===== src/rtl/rx_block_sync_descrambler_if.sv =====
// RX 64b/66b block bus: gearbox-side input word, descrambled output word,
// lock status and slip request. Optional sync_err_cnt (RX_SYNC_ERR_CNT_EN).
interface rx_block_sync_descrambler_if;
  logic        data_valid;
  logic [1:0]  sync_info;
  logic [0:63] data_in;
  logic [0:63] data_out;
  logic [1:0]  sync_out;
  logic        data_out_valid;
  logic        block_lock;
  logic        slip;
`ifdef RX_SYNC_ERR_CNT_EN
  logic [15:0] sync_err_cnt;

  modport master (
    output data_valid, sync_info, data_in,
    input  data_out, sync_out, data_out_valid,
    input  block_lock, slip, sync_err_cnt
  );

  modport slave (
    input  data_valid, sync_info, data_in,
    output data_out, sync_out, data_out_valid,
    output block_lock, slip, sync_err_cnt
  );
`else
  modport master (
    output data_valid, sync_info, data_in,
    input  data_out, sync_out, data_out_valid,
    input  block_lock, slip
  );

  modport slave (
    input  data_valid, sync_info, data_in,
    output data_out, sync_out, data_out_valid,
    output block_lock, slip
  );
`endif
endinterface


===== src/rtl/rx_block_sync_descrambler.sv =====
// 64b/66b RX block lock (HUNT/SLIP_WAIT/LOCKED) + x^58+x^39+1 descrambler.
// Ports: clk, reset (async, active-high), bus (slave): data_valid,
// sync_info, data_in in; data_out, sync_out, data_out_valid, block_lock,
// slip out. Define RX_SYNC_ERR_CNT_EN to add bus.sync_err_cnt.
module rx_block_sync_descrambler #(
  parameter int RX_DATA_WIDTH    = 64,
  parameter int LOCK_COUNT       = 64,
  parameter int BAD_LIMIT        = 16,
  parameter int SLIP_WAIT_CYCLES = 32
) (
  input logic clk,
  input logic reset,
  rx_block_sync_descrambler_if.slave bus
);
  localparam int GW = $clog2(LOCK_COUNT + 1);
  localparam int BW = $clog2(BAD_LIMIT + 1);
  localparam int WW = $clog2(SLIP_WAIT_CYCLES + 1);

  localparam logic [GW-1:0] GOOD_LAST = GW'(LOCK_COUNT - 1);
  localparam logic [GW-1:0] WIN_LAST  = GW'(LOCK_COUNT);
  localparam logic [BW-1:0] BAD_LAST  = BW'(BAD_LIMIT);
  localparam logic [WW-1:0] WAIT_LAST = WW'(SLIP_WAIT_CYCLES - 1);

  typedef enum logic [1:0] {
    HUNT,
    SLIP_WAIT,
    LOCKED
  } state_e;

  state_e state_q, state_d;
  logic [GW-1:0] good_cnt_q, good_cnt_d;
  logic [GW-1:0] win_cnt_q, win_cnt_d;
  logic [BW-1:0] bad_cnt_q, bad_cnt_d;
  logic [WW-1:0] wait_cnt_q, wait_cnt_d;
  logic [57:0] scr_q, scr_d;
  logic [0:RX_DATA_WIDTH-1] data_out_q, data_out_d;
  logic [1:0] sync_out_q, sync_out_d;
  logic dout_vld_q, dout_vld_d;
  logic block_lock_q, block_lock_d;
  logic slip_q, slip_d;
`ifdef RX_SYNC_ERR_CNT_EN
  logic [15:0] err_cnt_q, err_cnt_d;
`endif

  logic [57:0] scr_nxt;
  logic [0:RX_DATA_WIDTH-1] descr;
  logic good_hdr;
  logic [GW-1:0] win_n;
  logic [BW-1:0] bad_n;

  // Self-synchronizing: the received (scrambled) bit enters the register.
  always_comb begin
    scr_nxt = scr_q;
    descr   = '0;
    for (int i = 0; i < RX_DATA_WIDTH; i++) begin
      descr[i] = bus.data_in[i] ^ scr_nxt[38] ^ scr_nxt[57];
      scr_nxt  = {scr_nxt[56:0], bus.data_in[i]};
    end
  end

  assign good_hdr = bus.sync_info[1] ^ bus.sync_info[0];
  assign win_n    = win_cnt_q + 1'b1;
  assign bad_n    = bad_cnt_q + BW'(!good_hdr);

  always_comb begin
    state_d    = state_q;
    good_cnt_d = good_cnt_q;
    win_cnt_d  = win_cnt_q;
    bad_cnt_d  = bad_cnt_q;
    wait_cnt_d = wait_cnt_q;
    scr_d      = scr_q;
    data_out_d = data_out_q;
    sync_out_d = sync_out_q;
    dout_vld_d = 1'b0;
    slip_d     = 1'b0;
`ifdef RX_SYNC_ERR_CNT_EN
    err_cnt_d  = err_cnt_q;
`endif

    if (bus.data_valid) scr_d = scr_nxt;

    if (bus.data_valid && state_q == LOCKED) begin
      data_out_d = descr;
      sync_out_d = bus.sync_info;
      dout_vld_d = 1'b1;
    end

    unique case (1'b1)
      (state_q == HUNT): begin
        if (bus.data_valid) begin
          if (good_hdr) begin
            if (good_cnt_q == GOOD_LAST) begin
              state_d    = LOCKED;
              good_cnt_d = '0;
              win_cnt_d  = '0;
              bad_cnt_d  = '0;
            end else begin
              good_cnt_d = good_cnt_q + 1'b1;
            end
          end else begin
            slip_d     = 1'b1;
            state_d    = SLIP_WAIT;
            good_cnt_d = '0;
            wait_cnt_d = '0;
          end
        end
      end
      (state_q == SLIP_WAIT): begin
        if (wait_cnt_q == WAIT_LAST) begin
          state_d    = HUNT;
          wait_cnt_d = '0;
        end else begin
          wait_cnt_d = wait_cnt_q + 1'b1;
        end
      end
      (state_q == LOCKED): begin
        if (bus.data_valid) begin
`ifdef RX_SYNC_ERR_CNT_EN
          if (!good_hdr && err_cnt_q != 16'hFFFF)
            err_cnt_d = err_cnt_q + 1'b1;
`endif
          // Unlock takes priority over the window close.
          if (bad_n == BAD_LAST) begin
            slip_d     = 1'b1;
            state_d    = SLIP_WAIT;
            win_cnt_d  = '0;
            bad_cnt_d  = '0;
            wait_cnt_d = '0;
          end else if (win_n == WIN_LAST) begin
            win_cnt_d = '0;
            bad_cnt_d = '0;
          end else begin
            win_cnt_d = win_n;
            bad_cnt_d = bad_n;
          end
        end
      end
      default: state_d = HUNT;
    endcase

    block_lock_d = (state_d == LOCKED);
  end

  always_ff @(posedge clk or posedge reset) begin
    if (reset) begin
      state_q      <= HUNT;
      good_cnt_q   <= '0;
      win_cnt_q    <= '0;
      bad_cnt_q    <= '0;
      wait_cnt_q   <= '0;
      scr_q        <= '1;
      data_out_q   <= '0;
      sync_out_q   <= '0;
      dout_vld_q   <= 1'b0;
      block_lock_q <= 1'b0;
      slip_q       <= 1'b0;
`ifdef RX_SYNC_ERR_CNT_EN
      err_cnt_q    <= '0;
`endif
    end else begin
      state_q      <= state_d;
      good_cnt_q   <= good_cnt_d;
      win_cnt_q    <= win_cnt_d;
      bad_cnt_q    <= bad_cnt_d;
      wait_cnt_q   <= wait_cnt_d;
      scr_q        <= scr_d;
      data_out_q   <= data_out_d;
      sync_out_q   <= sync_out_d;
      dout_vld_q   <= dout_vld_d;
      block_lock_q <= block_lock_d;
      slip_q       <= slip_d;
`ifdef RX_SYNC_ERR_CNT_EN
      err_cnt_q    <= err_cnt_d;
`endif
    end
  end

  assign bus.data_out       = data_out_q;
  assign bus.sync_out       = sync_out_q;
  assign bus.data_out_valid = dout_vld_q;
  assign bus.block_lock     = block_lock_q;
  assign bus.slip           = slip_q;
`ifdef RX_SYNC_ERR_CNT_EN
  assign bus.sync_err_cnt   = err_cnt_q;
`endif
endmodule


===== src/flat_wrapper.sv =====
// flat-port wrapper written by rule: the top's interface ports become plain ports
module rx_block_sync_descrambler_flat 
#(
  parameter int RX_DATA_WIDTH    = 64,
  parameter int LOCK_COUNT       = 64,
  parameter int BAD_LIMIT        = 16,
  parameter int SLIP_WAIT_CYCLES = 32
)
  (clk, reset, bus_data_valid, bus_sync_info, bus_data_in, bus_data_out, bus_sync_out, bus_data_out_valid, bus_block_lock, bus_slip);
  rx_block_sync_descrambler_if bus_i ();
  input logic clk;
  input logic reset;
  input wire logic [$bits(bus_i.data_valid)-1:0] bus_data_valid;
  input wire logic [$bits(bus_i.sync_info)-1:0] bus_sync_info;
  input wire logic [$bits(bus_i.data_in)-1:0] bus_data_in;
  output wire logic [$bits(bus_i.data_out)-1:0] bus_data_out;
  output wire logic [$bits(bus_i.sync_out)-1:0] bus_sync_out;
  output wire logic [$bits(bus_i.data_out_valid)-1:0] bus_data_out_valid;
  output wire logic [$bits(bus_i.block_lock)-1:0] bus_block_lock;
  output wire logic [$bits(bus_i.slip)-1:0] bus_slip;
  assign bus_i.data_valid = bus_data_valid;
  assign bus_i.sync_info = bus_sync_info;
  assign bus_i.data_in = bus_data_in;
  assign bus_data_out = bus_i.data_out;
  assign bus_sync_out = bus_i.sync_out;
  assign bus_data_out_valid = bus_i.data_out_valid;
  assign bus_block_lock = bus_i.block_lock;
  assign bus_slip = bus_i.slip;
  rx_block_sync_descrambler #(.RX_DATA_WIDTH(RX_DATA_WIDTH), .LOCK_COUNT(LOCK_COUNT), .BAD_LIMIT(BAD_LIMIT), .SLIP_WAIT_CYCLES(SLIP_WAIT_CYCLES)) u_core (.clk(clk), .reset(reset), .bus(bus_i));
endmodule

===== config.mk =====
export PLATFORM = ihp-sg13g2
export DESIGN_NAME = rx_block_sync_descrambler_flat
export DESIGN_NICKNAME = d
export VERILOG_FILES = /design/src/rtl/rx_block_sync_descrambler_if.sv /design/src/rtl/rx_block_sync_descrambler.sv /design/src/flat_wrapper.sv
export SDC_FILE = /design/constraint.sdc
export NUM_CORES = 1
export LEC_CHECK = 0
export BUFFER_PORTS_ARGS = -buffer_cell sg13g2_buf_2
export CAP_MARGIN = 20
export CORE_MARGIN = 20
export CORE_UTILIZATION = 57
export CTS_BUF_LIST = sg13g2_buf_8
export CTS_CLUSTER_SIZE = 5
export DETAILED_ROUTE_END_ITERATION = 6
export PLACE_DENSITY = 0.83
export SYNTH_ARGS = -nofsm -noshare
export SYNTH_HDL_FRONTEND = slang
export SYNTH_SLANG_ARGS = --single-unit

===== constraint.sdc =====
create_clock -name clk -period 3.2 [get_ports clk]
set_clock_uncertainty 0.1 [all_clocks]
set_input_delay 0 -clock clk [delete_from_list [all_inputs] [get_ports clk]]
set_output_delay 0 -clock clk [all_outputs]
set_load 0.05 [all_outputs]

==> results.json, run 1 <==
{
  "crit_fanout": 8,
  "drive_gt1_frac": 0.195,
  "gp_congestion": 0.533,
  "area_growth_pct": 28.1,
  "fanout_violations": 1,
  "hpwl_um": 19800,
  "nWellTaps": 0,
  "synthCells": 706,
  "path_cells": "dlygate4sd3_1 > buf_2 > buf_1 > buf_1 > buf_1 > buf_1 > buf_1 > buf_1 > mux2_1",
  "yosysMostFrequentCell": "dfrbpq_1",
  "antenna_left": 0,
  "layout.nets": 1060,
  "arrival_ns": 1.75,
  "p_leak_nw": 496,
  "peakVddDrop_mv": 3.06,
  "dieArea_sq_um": 36800,
  "design_area_sq_um": 16800,
  "synth_top_area_cell": "dfrbpq_1",
  "tritoncts": "built",
  "clock_path_buffers": 3,
  "drv_cap": 0,
  "synth_fp_nets": 775,
  "h-tree-depth": 5,
  "slowest_stage": "dlygate4sd3_1",
  "worst_slack_ns": 1.53,
  "finalSetupViolCount": 0,
  "synth_comb_area_leader": "XOR/XNOR gates",
  "synth_area_sq_um": 13100,
  "synth_seq_cells": 153,
  "fin_crit_ns": 1.67,
  "grt_pass1_vias": 6088,
  "crit_family": "buffers and inverters",
  "firstDrtPassIters": 4,
  "antenna_found_initial": 0,
  "hold_buffers": 69,
  "cts_resized": 0,
  "synthTopCellsByCount": "dfrbpq_1, o21ai_1, xnor2_1, nand2_1, nor2_1",
  "row_count": 39,
  "fin_crit_sh": 0.520,
  "synthSimpleGateAreaFrac": 0.120,
  "clock_latency_ns": 0.30,
  "vias": 6024,
  "n_antenna_cell": 0,
  "synth_area_leaders": "dfrbpq_1, xnor2_1, o21ai_1",
  "grt.overflow.total": 0,
  "grt_max_degree": 17,
  "path_clk_slew_ns": 0.02,
  "grt_pass1_wl_um": 43400,
  "timing.setup.tns_ns": 0,
  "worstSetupPathType": "input port to flop",
  "synth_top_area_share": 0.570,
  "yosysUniqueCellTypes": 31,
  "multi_input_area_sq_um": 5190,
  "ios": 138,
  "status": "finished, violations left",
  "cts.sinks": 153,
  "max_clock_freq_ghz": 0.600,
  "track_usage": 0.103,
  "drt_iter0_drc": 385,
  "cp.required_ns": 3.28,
  "fp.coreArea_sq_um": 22400,
  "dp.cells": 871,
  "cts_buffers": 49,
  "synth_seq_area_share": 0.570,
  "synth_xor_area_frac": 0.148,
  "hold_viol": 0,
  "slowest_delay_ns": 0.36,
  "die_y_um": 192,
  "register_area_sq_um": 7500,
  "synthMuxAreaShare": 0.0195,
  "rsz0062_at_grt": "no",
  "place_area_sq_um": 14500,
  "maxSlewViolCount": 0,
  "root_buffer": "buf_8",
  "hp-class": "input port to flop",
  "synth_warnings": 1,
  "die_x_um": 192,
  "power_density_nw_per_um2": 295,
  "portBuffers": 137,
  "nFillCells": 859,
  "routed_wl_um": 27800,
  "end_kind": "flop",
  "startpoint_type": "input port",
  "final_core_util": 0.753,
  "start_util": 0.588,
  "relSlewSlack": 0.873,
  "synthFlopType": "dfrbpq_1",
  "cp_num_buf_inv": 8,
  "crit_path_frequent_cell": "buf_1",
  "postCtsSetupBuffers": 0,
  "violations": "fanout limit",
  "dp_slack_ns": 1.60,
  "worstMarginPinSlew_ns": 0.319,
  "avgRoutedWirePerCell_um": 27.9,
  "via_per_inst": 6.05,
  "drc": 0,
  "synth_compound_area_frac": 0.107,
  "instances_no_fill": 996,
  "synth.avg_cell_area_sq_um": 18.6
}
-- worst paths after layout --
| kind | startpoint | to | slack [ns] | cells after the start |
|---|---|---|---|---|
| setup reg to reg | u_core.bus.block_lock$_DFF_PP0_ | u_core.bus.data_out[55]$_DFFE_PP0P_ | 1.56 | 9 |
| hold / removal | bus_data_in[22] | u_core.scr_q[22]$_DFFE_PP1P_ | 0.11 | 3 |
| setup / recovery | bus_data_valid | u_core.scr_q[48]$_DFFE_PP1P_ | 1.53 | 9 |
| max in group asynchronous | reset | u_core.bus.slip$_DFF_PP0_ | 1.79 | 7 |
| hold reg to reg | u_core.good_cnt_q[6]$_DFFE_PP0P_ | u_core.good_cnt_q[6]$_DFFE_PP0P_ | 0.17 | 2 |
| min in group asynchronous | reset | u_core.bus.data_out[39]$_DFFE_PP0P_ | 0.29 | 3 |
-- kinds of logic after synthesis --
group                  Yosys count
multiplexers                    14
AND/OR/NAND/NOR                194
buffers and inverters           58
XOR/XNOR                       134
AO/OA/AOI/OAI                  153
flip-flops                     153
-- through the flow --
stage               power, mW  hold WS [ns]
global route             5.10        0.0812
global placement         3.16        0.0545
CTS                      4.95        0.0929
detailed placement       3.18        0.0563
finish                   4.96         0.113
floorplan                3.08       -0.0234
-- routing by layer --
layer | track usage | vias to the layer above | routed length (um)
Metal2 | 0.289 | 2819 | 15900
Metal4 | 0.00232 | 4 | 990
Metal1 | - | 3032 | -
Metal3 | 0.140 | 169 | 11000
Metal5 | 0 | - | 14
-- worst reg2reg max path, stage delays in order, from the launching register on --
cell and delay, ns:
dfrbpq_1 0.20, nor2b_2 0.12, nand2_1 0.06, buf_1 0.17
buf_1 0.18, buf_1 0.14, buf_1 0.17, buf_1 0.20
nand2_1 0.10, o21ai_1 0.06
-- sequential cells by signal, summed over array words and instances, names as in the netlist --
| name | flops |
|---|---|
| u_core.bad_cnt_q | 5 |
| u_core.bus.block_lock | 1 |
| u_core.bus.data_out | 64 |
| u_core.bus.data_out_valid | 1 |
| u_core.bus.slip | 1 |
| u_core.bus.sync_out | 2 |
| u_core.good_cnt_q | 7 |
| u_core.scr_q | 58 |
| u_core.state_q | 1 |
| u_core.wait_cnt_q | 6 |
| u_core.win_cnt_q | 7 |
-- area by class of cell --
class                   count  area share
clock inverters             7     0.00226
inverters                  20     0.00647
flip-flops and latches    153       0.445
multi-input cells         495       0.308
clock buffers              49      0.0687
repair buffers            272       0.169
-- power breakdown --
part           total (mW)  switching [mW]  internal, mW
logic               0.444           0.219         0.226
registers            2.79          0.0825          2.71
clock network        1.72           0.597          1.13
-- placed cells by master (no fill, tap or decap) --
cell and count:
xor2_1 48, nand2_1 83, and3_1 2, nor4_2 1
buf_8 49, and2_1 7, nor4_1 1, inv_1 27
nor2b_1 5, nand3_1 6, a21oi_2 1, a21oi_1 52
or2_2 1, mux2_1 13, dfrbpq_1 153, nor3_1 3
or2_1 3, a22oi_1 8, xnor2_1 86, dlygate4sd3_1 69
o21ai_1 92, nand3b_1 3, nor2_1 59, and4_1 2
buf_1 66, nand4_1 4, nand2b_2 1, buf_2 137
nor3_2 2, nand2b_1 10, mux2_2 1, nor2b_2 1
Note: power is estimated with default switching activity, not from simulation.
==> inputs of run 2 (changes only) <==
clock period = 1.7 ns   (was 3.2 ns; I/O delays follow)
==> run 2 against run 1 <==
  * The flow still finishes with violations (fanout limit)
  * Total power increased by 88%
  * Wire length decreased by 0.61%
  * Cell count increased by 0.40%
  * Largest cell class unchanged
  * Flip-flop and latch count unchanged
  * Worst setup slack got worse by 1.2 ns
  * Global-route usage about the same
  * Highest routed layer unchanged
  * Worst hold slack improved by 0.0027 ns
==> results.json, run 2 (same netlist as run 1, synthesis figures left out) <==
{
  "portBuffers": 137,
  "vias": 5982,
  "cts.sinks": 153,
  "p_int_mw": 7.65,
  "maxSlewViolCount": 0,
  "crit_family": "buffers and inverters",
  "instances_no_fill": 1000,
  "route.metal4.wl_um": 980,
  "start_util": 0.588,
  "arrival_ns": 1.47,
  "p_switching_mw": 1.66,
  "rsz0062_at_grt": "no",
  "hpwl_um": 20100,
  "switching_share": 0.178,
  "track_usage": 0.103,
  "finalSetupViolCount": 0,
  "die_x_um": 192,
  "end_kind": "flop",
  "cp.required_ns": 1.77,
  "dieArea_sq_um": 36800,
  "clock_path_buffers": 3,
  "grt_pass1_vias": 6227,
  "hold_viol": 0,
  "fin_crit_ns": 1.40,
  "ios": 138,
  "startpoint_type": "input port",
  "tritoncts": "built",
  "die_y_um": 192,
  "drt_iter0_drc": 336,
  "gp_congestion": 0.534,
  "crit_fanout": 6,
  "power_frac_clock": 0.346,
  "drc": 0,
  "timing.setup.tns_ns": 0,
  "h-tree-depth": 5,
  "clock_latency_ns": 0.30,
  "wl_metal2_um": 15700,
  "drv_cap": 0,
  "worstSetupPathType": "input port to flop",
  "slowest_delay_ns": 0.36,
  "row_count": 39,
  "cts_buffers": 49,
  "hold_slack_ns": 0.116,
  "antenna_found_initial": 0,
  "multi_input_area_sq_um": 5190,
  "worstMarginPinSlew_ns": 0.329,
  "avgRoutedWirePerCell_um": 27.7,
  "area_growth_pct": 28.8,
  "largest_reg_flops": 64,
  "max_clock_freq_ghz": 0.712,
  "fp.coreArea_sq_um": 22400,
  "violations": "fanout limit",
  "antenna_left": 0,
  "status": "finished, violations left",
  "grt.overflow.total": 0,
  "final_common_cell": "dfrbpq_1",
  "power_density_nw_per_um2": 550,
  "relSlewSlack": 0.869,
  "wl_metal3_um": 10900,
  "grt_pass1_wl_um": 43500,
  "nWellTaps": 0,
  "seqPwrFrac": 0.564,
  "p_leak_nw": 495,
  "path_cells": "dlygate4sd3_1 > buf_2 > xnor2_1 > nor3_1 > a21oi_2 > buf_1 > or2_1 > o21ai_1",
  "fin_crit_sh": 0.826,
  "postCtsSetupBuffers": 0,
  "layout.nets": 1064,
  "drive_gt1_frac": 0.198,
  "firstDrtPassIters": 4,
  "fanout_violations": 1,
  "hp-class": "input port to flop",
  "register_area_sq_um": 7500,
  "nFillCells": 852,
  "peakVddDrop_mv": 15.2,
  "grt_max_degree": 17,
  "hold_buffers": 73,
  "cp_num_buf_inv": 3,
  "total_power_mw": 9.31,
  "path_clk_slew_ns": 0.03,
  "final_cell_mix": "dfrbpq_1, buf_2, o21ai_1",
  "pwr-share-comb": 0.091,
  "cts_resized": 0,
  "routed_wl_um": 27700,
  "n_antenna_cell": 0,
  "slowest_stage": "dlygate4sd3_1",
  "dp.cells": 871,
  "via_per_inst": 5.98,
  "root_buffer": "buf_8"
}
run 2: changes by cell type in the layout (fill, tap and decap cells not counted), sizes merged:
cell         previous run  this run
dlygate4sd3            69        73
run 2: final timing paths:
check / from / to / slack, ns / depth (start not counted)
max: bus_sync_info[0] / u_core.bad_cnt_q[1]$_DFFE_PP0P_ / 0.30 / 8
min: bus_data_in[22] / u_core.scr_q[22]$_DFFE_PP1P_ / 0.12 / 3
max reg2reg: u_core.bus.block_lock$_DFF_PP0_ / u_core.bus.data_out[50]$_DFFE_PP0P_ / 0.32 / 6
min reg2reg: u_core.win_cnt_q[6]$_DFFE_PP0P_ / u_core.win_cnt_q[6]$_DFFE_PP0P_ / 0.18 / 1
max in group asynchronous: reset / u_core.bus.data_out[19]$_DFFE_PP0P_ / 0.62 / 6
min in group asynchronous: reset / u_core.bus.data_out[21]$_DFFE_PP0P_ / 0.28 / 3
run 2: through the flow:
stage          area [sq um]  utilization  worst slack [ns]
2_1_floorplan         13100            -            0.0628
4_1_cts               16900        0.757             0.317
3_5_place_dp          14500        0.650             0.356
6_report              16900        0.757             0.295
5_1_grt               16900        0.757             0.212
3_3_place_gp          14500        0.650             0.439
run 2: area by class of cell:
cell class / instances / share of cell area
clock inverters: 7 / 0.00225
multi-input cells: 495 / 0.306
clock buffers: 49 / 0.0683
inverters: 20 / 0.00654
repair buffers: 276 / 0.174
flip-flops and latches: 153 / 0.443
run 2: power groups by stage:
stage	sequential (mW)	clock (mW)	combinational, mW
finish	5.25	3.22	0.844
CTS	5.25	3.24	0.829
global placement	5.27	0	0.683
detailed placement	5.28	0	0.715
floorplan	5.25	0	0.524
global route	5.27	3.41	0.915
run 2: worst min-delay path: stages:
cell,delay (ns)
dlygate4sd3_1,0.34
buf_2,0.08
a21oi_1,0.06
run 2: metal layers:
metal	share of wire	vias to the layer above	track usage
Metal2	0.57	2774	0.285
Metal4	0.035	2	0.00220
Metal1	-	3050	-
Metal5	0.00072	-	0
Metal3	0.40	156	0.142
==> inputs of run 3 (changes only) <==
clock period = 1.4 ns   (was 1.7 ns; I/O delays follow)
==> run 3 against run 2 <==
  * The run still ends with fanout limit unresolved
  * Flip-flop and latch count unchanged
  * Total power increased by 22%
  * Cell count increased by 1.5%
  * Register-to-register slack got worse by 0.25 ns
  * Non-clock buffer count increased by 15
  * Sequential share of layout area decreased by 0.28 points
  * Combinational power increased by 23%
  * Critical endpoint is now u_core.bad_cnt_q[3]$_DFFE_PP0P_
  * Clock power increased by 23%
  * Via count increased by 2.7%
==> results.json, run 3 (same netlist as run 1, synthesis figures left out) <==
{
  "via_per_inst": 6.05,
  "gp_congestion": 0.536,
  "end_kind": "flop",
  "cts.sinks": 153,
  "path_clk_slew_ns": 0.03,
  "nWellTaps": 0,
  "worst_slack_ns": 0.0638,
  "total_power_mw": 11.4,
  "relSlewSlack": 0.877,
  "die_x_um": 192,
  "startpoint_type": "input port",
  "worstSetupPathType": "input port to flop",
  "peakVddDrop_mv": 9.63,
  "drv_cap": 0,
  "pwr-share-comb": 0.091,
  "max_clock_freq_ghz": 0.748,
  "grt.overflow.total": 0,
  "antenna_found_initial": 0,
  "die_y_um": 192,
  "clock_latency_ns": 0.30,
  "arrival_ns": 1.42,
  "p_leak_nw": 486,
  "ios": 138,
  "drc": 0,
  "grt_pass1_wl_um": 44200,
  "hp-class": "input port to flop",
  "portBuffers": 137,
  "grt_pass1_vias": 6228,
  "row_count": 39,
  "maxSlewViolCount": 0,
  "tritoncts": "built",
  "status": "finished, violations left",
  "n_antenna_cell": 0,
  "wl_metal3_um": 11100,
  "antenna_left": 0,
  "seqPwrFrac": 0.560,
  "firstDrtPassIters": 5,
  "drt_iter0_drc": 414,
  "start_util": 0.588,
  "layout.nets": 1079,
  "fp.coreArea_sq_um": 22400,
  "route.metal4.wl_um": 1390,
  "wl_metal2_um": 16400,
  "clock_path_buffers": 3,
  "grt_max_degree": 17,
  "root_buffer": "buf_8",
  "worstMarginPinSlew_ns": 0.308,
  "crit_fanout": 6,
  "hpwl_um": 20200,
  "vias": 6143,
  "routed_wl_um": 29000,
  "dp.cells": 878,
  "final_cell_mix": "dfrbpq_1, buf_2, o21ai_1",
  "register_area_sq_um": 7500,
  "dieArea_sq_um": 36800,
  "final_common_cell": "dfrbpq_1",
  "finalSetupViolCount": 0,
  "avgRoutedWirePerCell_um": 28.5,
  "fin_crit_sh": 0.954,
  "p_switching_mw": 2.08,
  "power_frac_clock": 0.349,
  "nFillCells": 860,
  "multi_input_area_sq_um": 5190,
  "cp.required_ns": 1.48,
  "largest_reg_flops": 64,
  "instances_no_fill": 1015,
  "h-tree-depth": 5,
  "violations": "fanout limit",
  "power_density_nw_per_um2": 668,
  "fanout_violations": 1,
  "track_usage": 0.106,
  "area_growth_pct": 29.6,
  "switching_share": 0.183,
  "fin_crit_ns": 1.34,
  "drive_gt1_frac": 0.202,
  "dp_slack_ns": 0.0660,
  "p_int_mw": 9.30,
  "cts_buffers": 49,
  "hold_viol": 0
}
[run 3: changes by cell type in the layout (fill, tap and decap cells not counted), sizes merged]
| cell | previous run | this run |
|---|---|---|
| buf | 252 | 267 |
[run 3: layer usage]
metal	up-vias	share of wire	track usage
Metal1	3069	-	-
Metal2	2879	0.57	0.294
Metal3	193	0.38	0.141
Metal4	2	0.048	0.00599
Metal5	-	0.00010	0
[run 3: area by class of cell]
cell class,count,area share
clock inverter,7,0.00224
multi-input combinational,495,0.305
sequential,153,0.440
inverter,20,0.00671
timing repair buffer,291,0.178
clock buffer,49,0.0678
[run 3: power groups by stage]
stage | Combinational [mW] | Sequential [mW] | Clock, mW
floorplan | 0.637 | 6.36 | 0
global placement | 0.832 | 6.39 | 0
detailed placement | 0.871 | 6.41 | 0
CTS | 1.02 | 6.37 | 3.95
global route | 1.13 | 6.39 | 4.16
finish | 1.04 | 6.37 | 3.97
[run 3: what timing repair did]
item	in CTS	in global routing
endpoints found under the hold margin	132	0
setup buffers	0	8
gates resized for setup	0	6
setup endpoints to repair	0	42
hold buffers	73	0
[run 3: worst paths after layout]
path | startpoint | depth (start not counted) | to | slack, ns
min reg2reg | u_core.win_cnt_q[6]$_DFFE_PP0P_ | 1 | u_core.win_cnt_q[6]$_DFFE_PP0P_ | 0.18
max in group asynchronous | reset | 5 | u_core.bus.data_out[50]$_DFFE_PP0P_ | 0.41
max reg2reg | u_core.bus.block_lock$_DFF_PP0_ | 6 | u_core.bus.data_out[35]$_DFFE_PP0P_ | 0.07
min | bus_data_in[1] | 3 | u_core.scr_q[1]$_DFFE_PP1P_ | 0.11
min in group asynchronous | reset | 3 | u_core.scr_q[34]$_DFFE_PP1P_ | 0.24
max | bus_sync_info[0] | 9 | u_core.bad_cnt_q[3]$_DFFE_PP0P_ | 0.06
[run 3: worst max-delay path, cell delays in order]
cell and delay [ns]:
dlygate4sd3_1 0.37, buf_2 0.10, xnor2_1 0.23, buf_1 0.13, buf_1 0.13, and3_1 0.19
a21oi_1 0.10, o21ai_1 0.11, o21ai_1 0.06
[run 3: through the flow]
| step | utilization | TNS (ns) | hold WS, ns | cell area [sq um] |
|---|---|---|---|---|
| floorplan | - | 0 | -0.0234 | 13200 |
| global placement | 0.652 | 0 | 0.0538 | 14600 |
| detailed placement | 0.652 | 0 | 0.0542 | 14600 |
| CTS | 0.759 | 0 | 0.0917 | 17000 |
| global route | 0.762 | -0.107 | 0.0910 | 17000 |
| finish | 0.762 | 0 | 0.112 | 17000 |
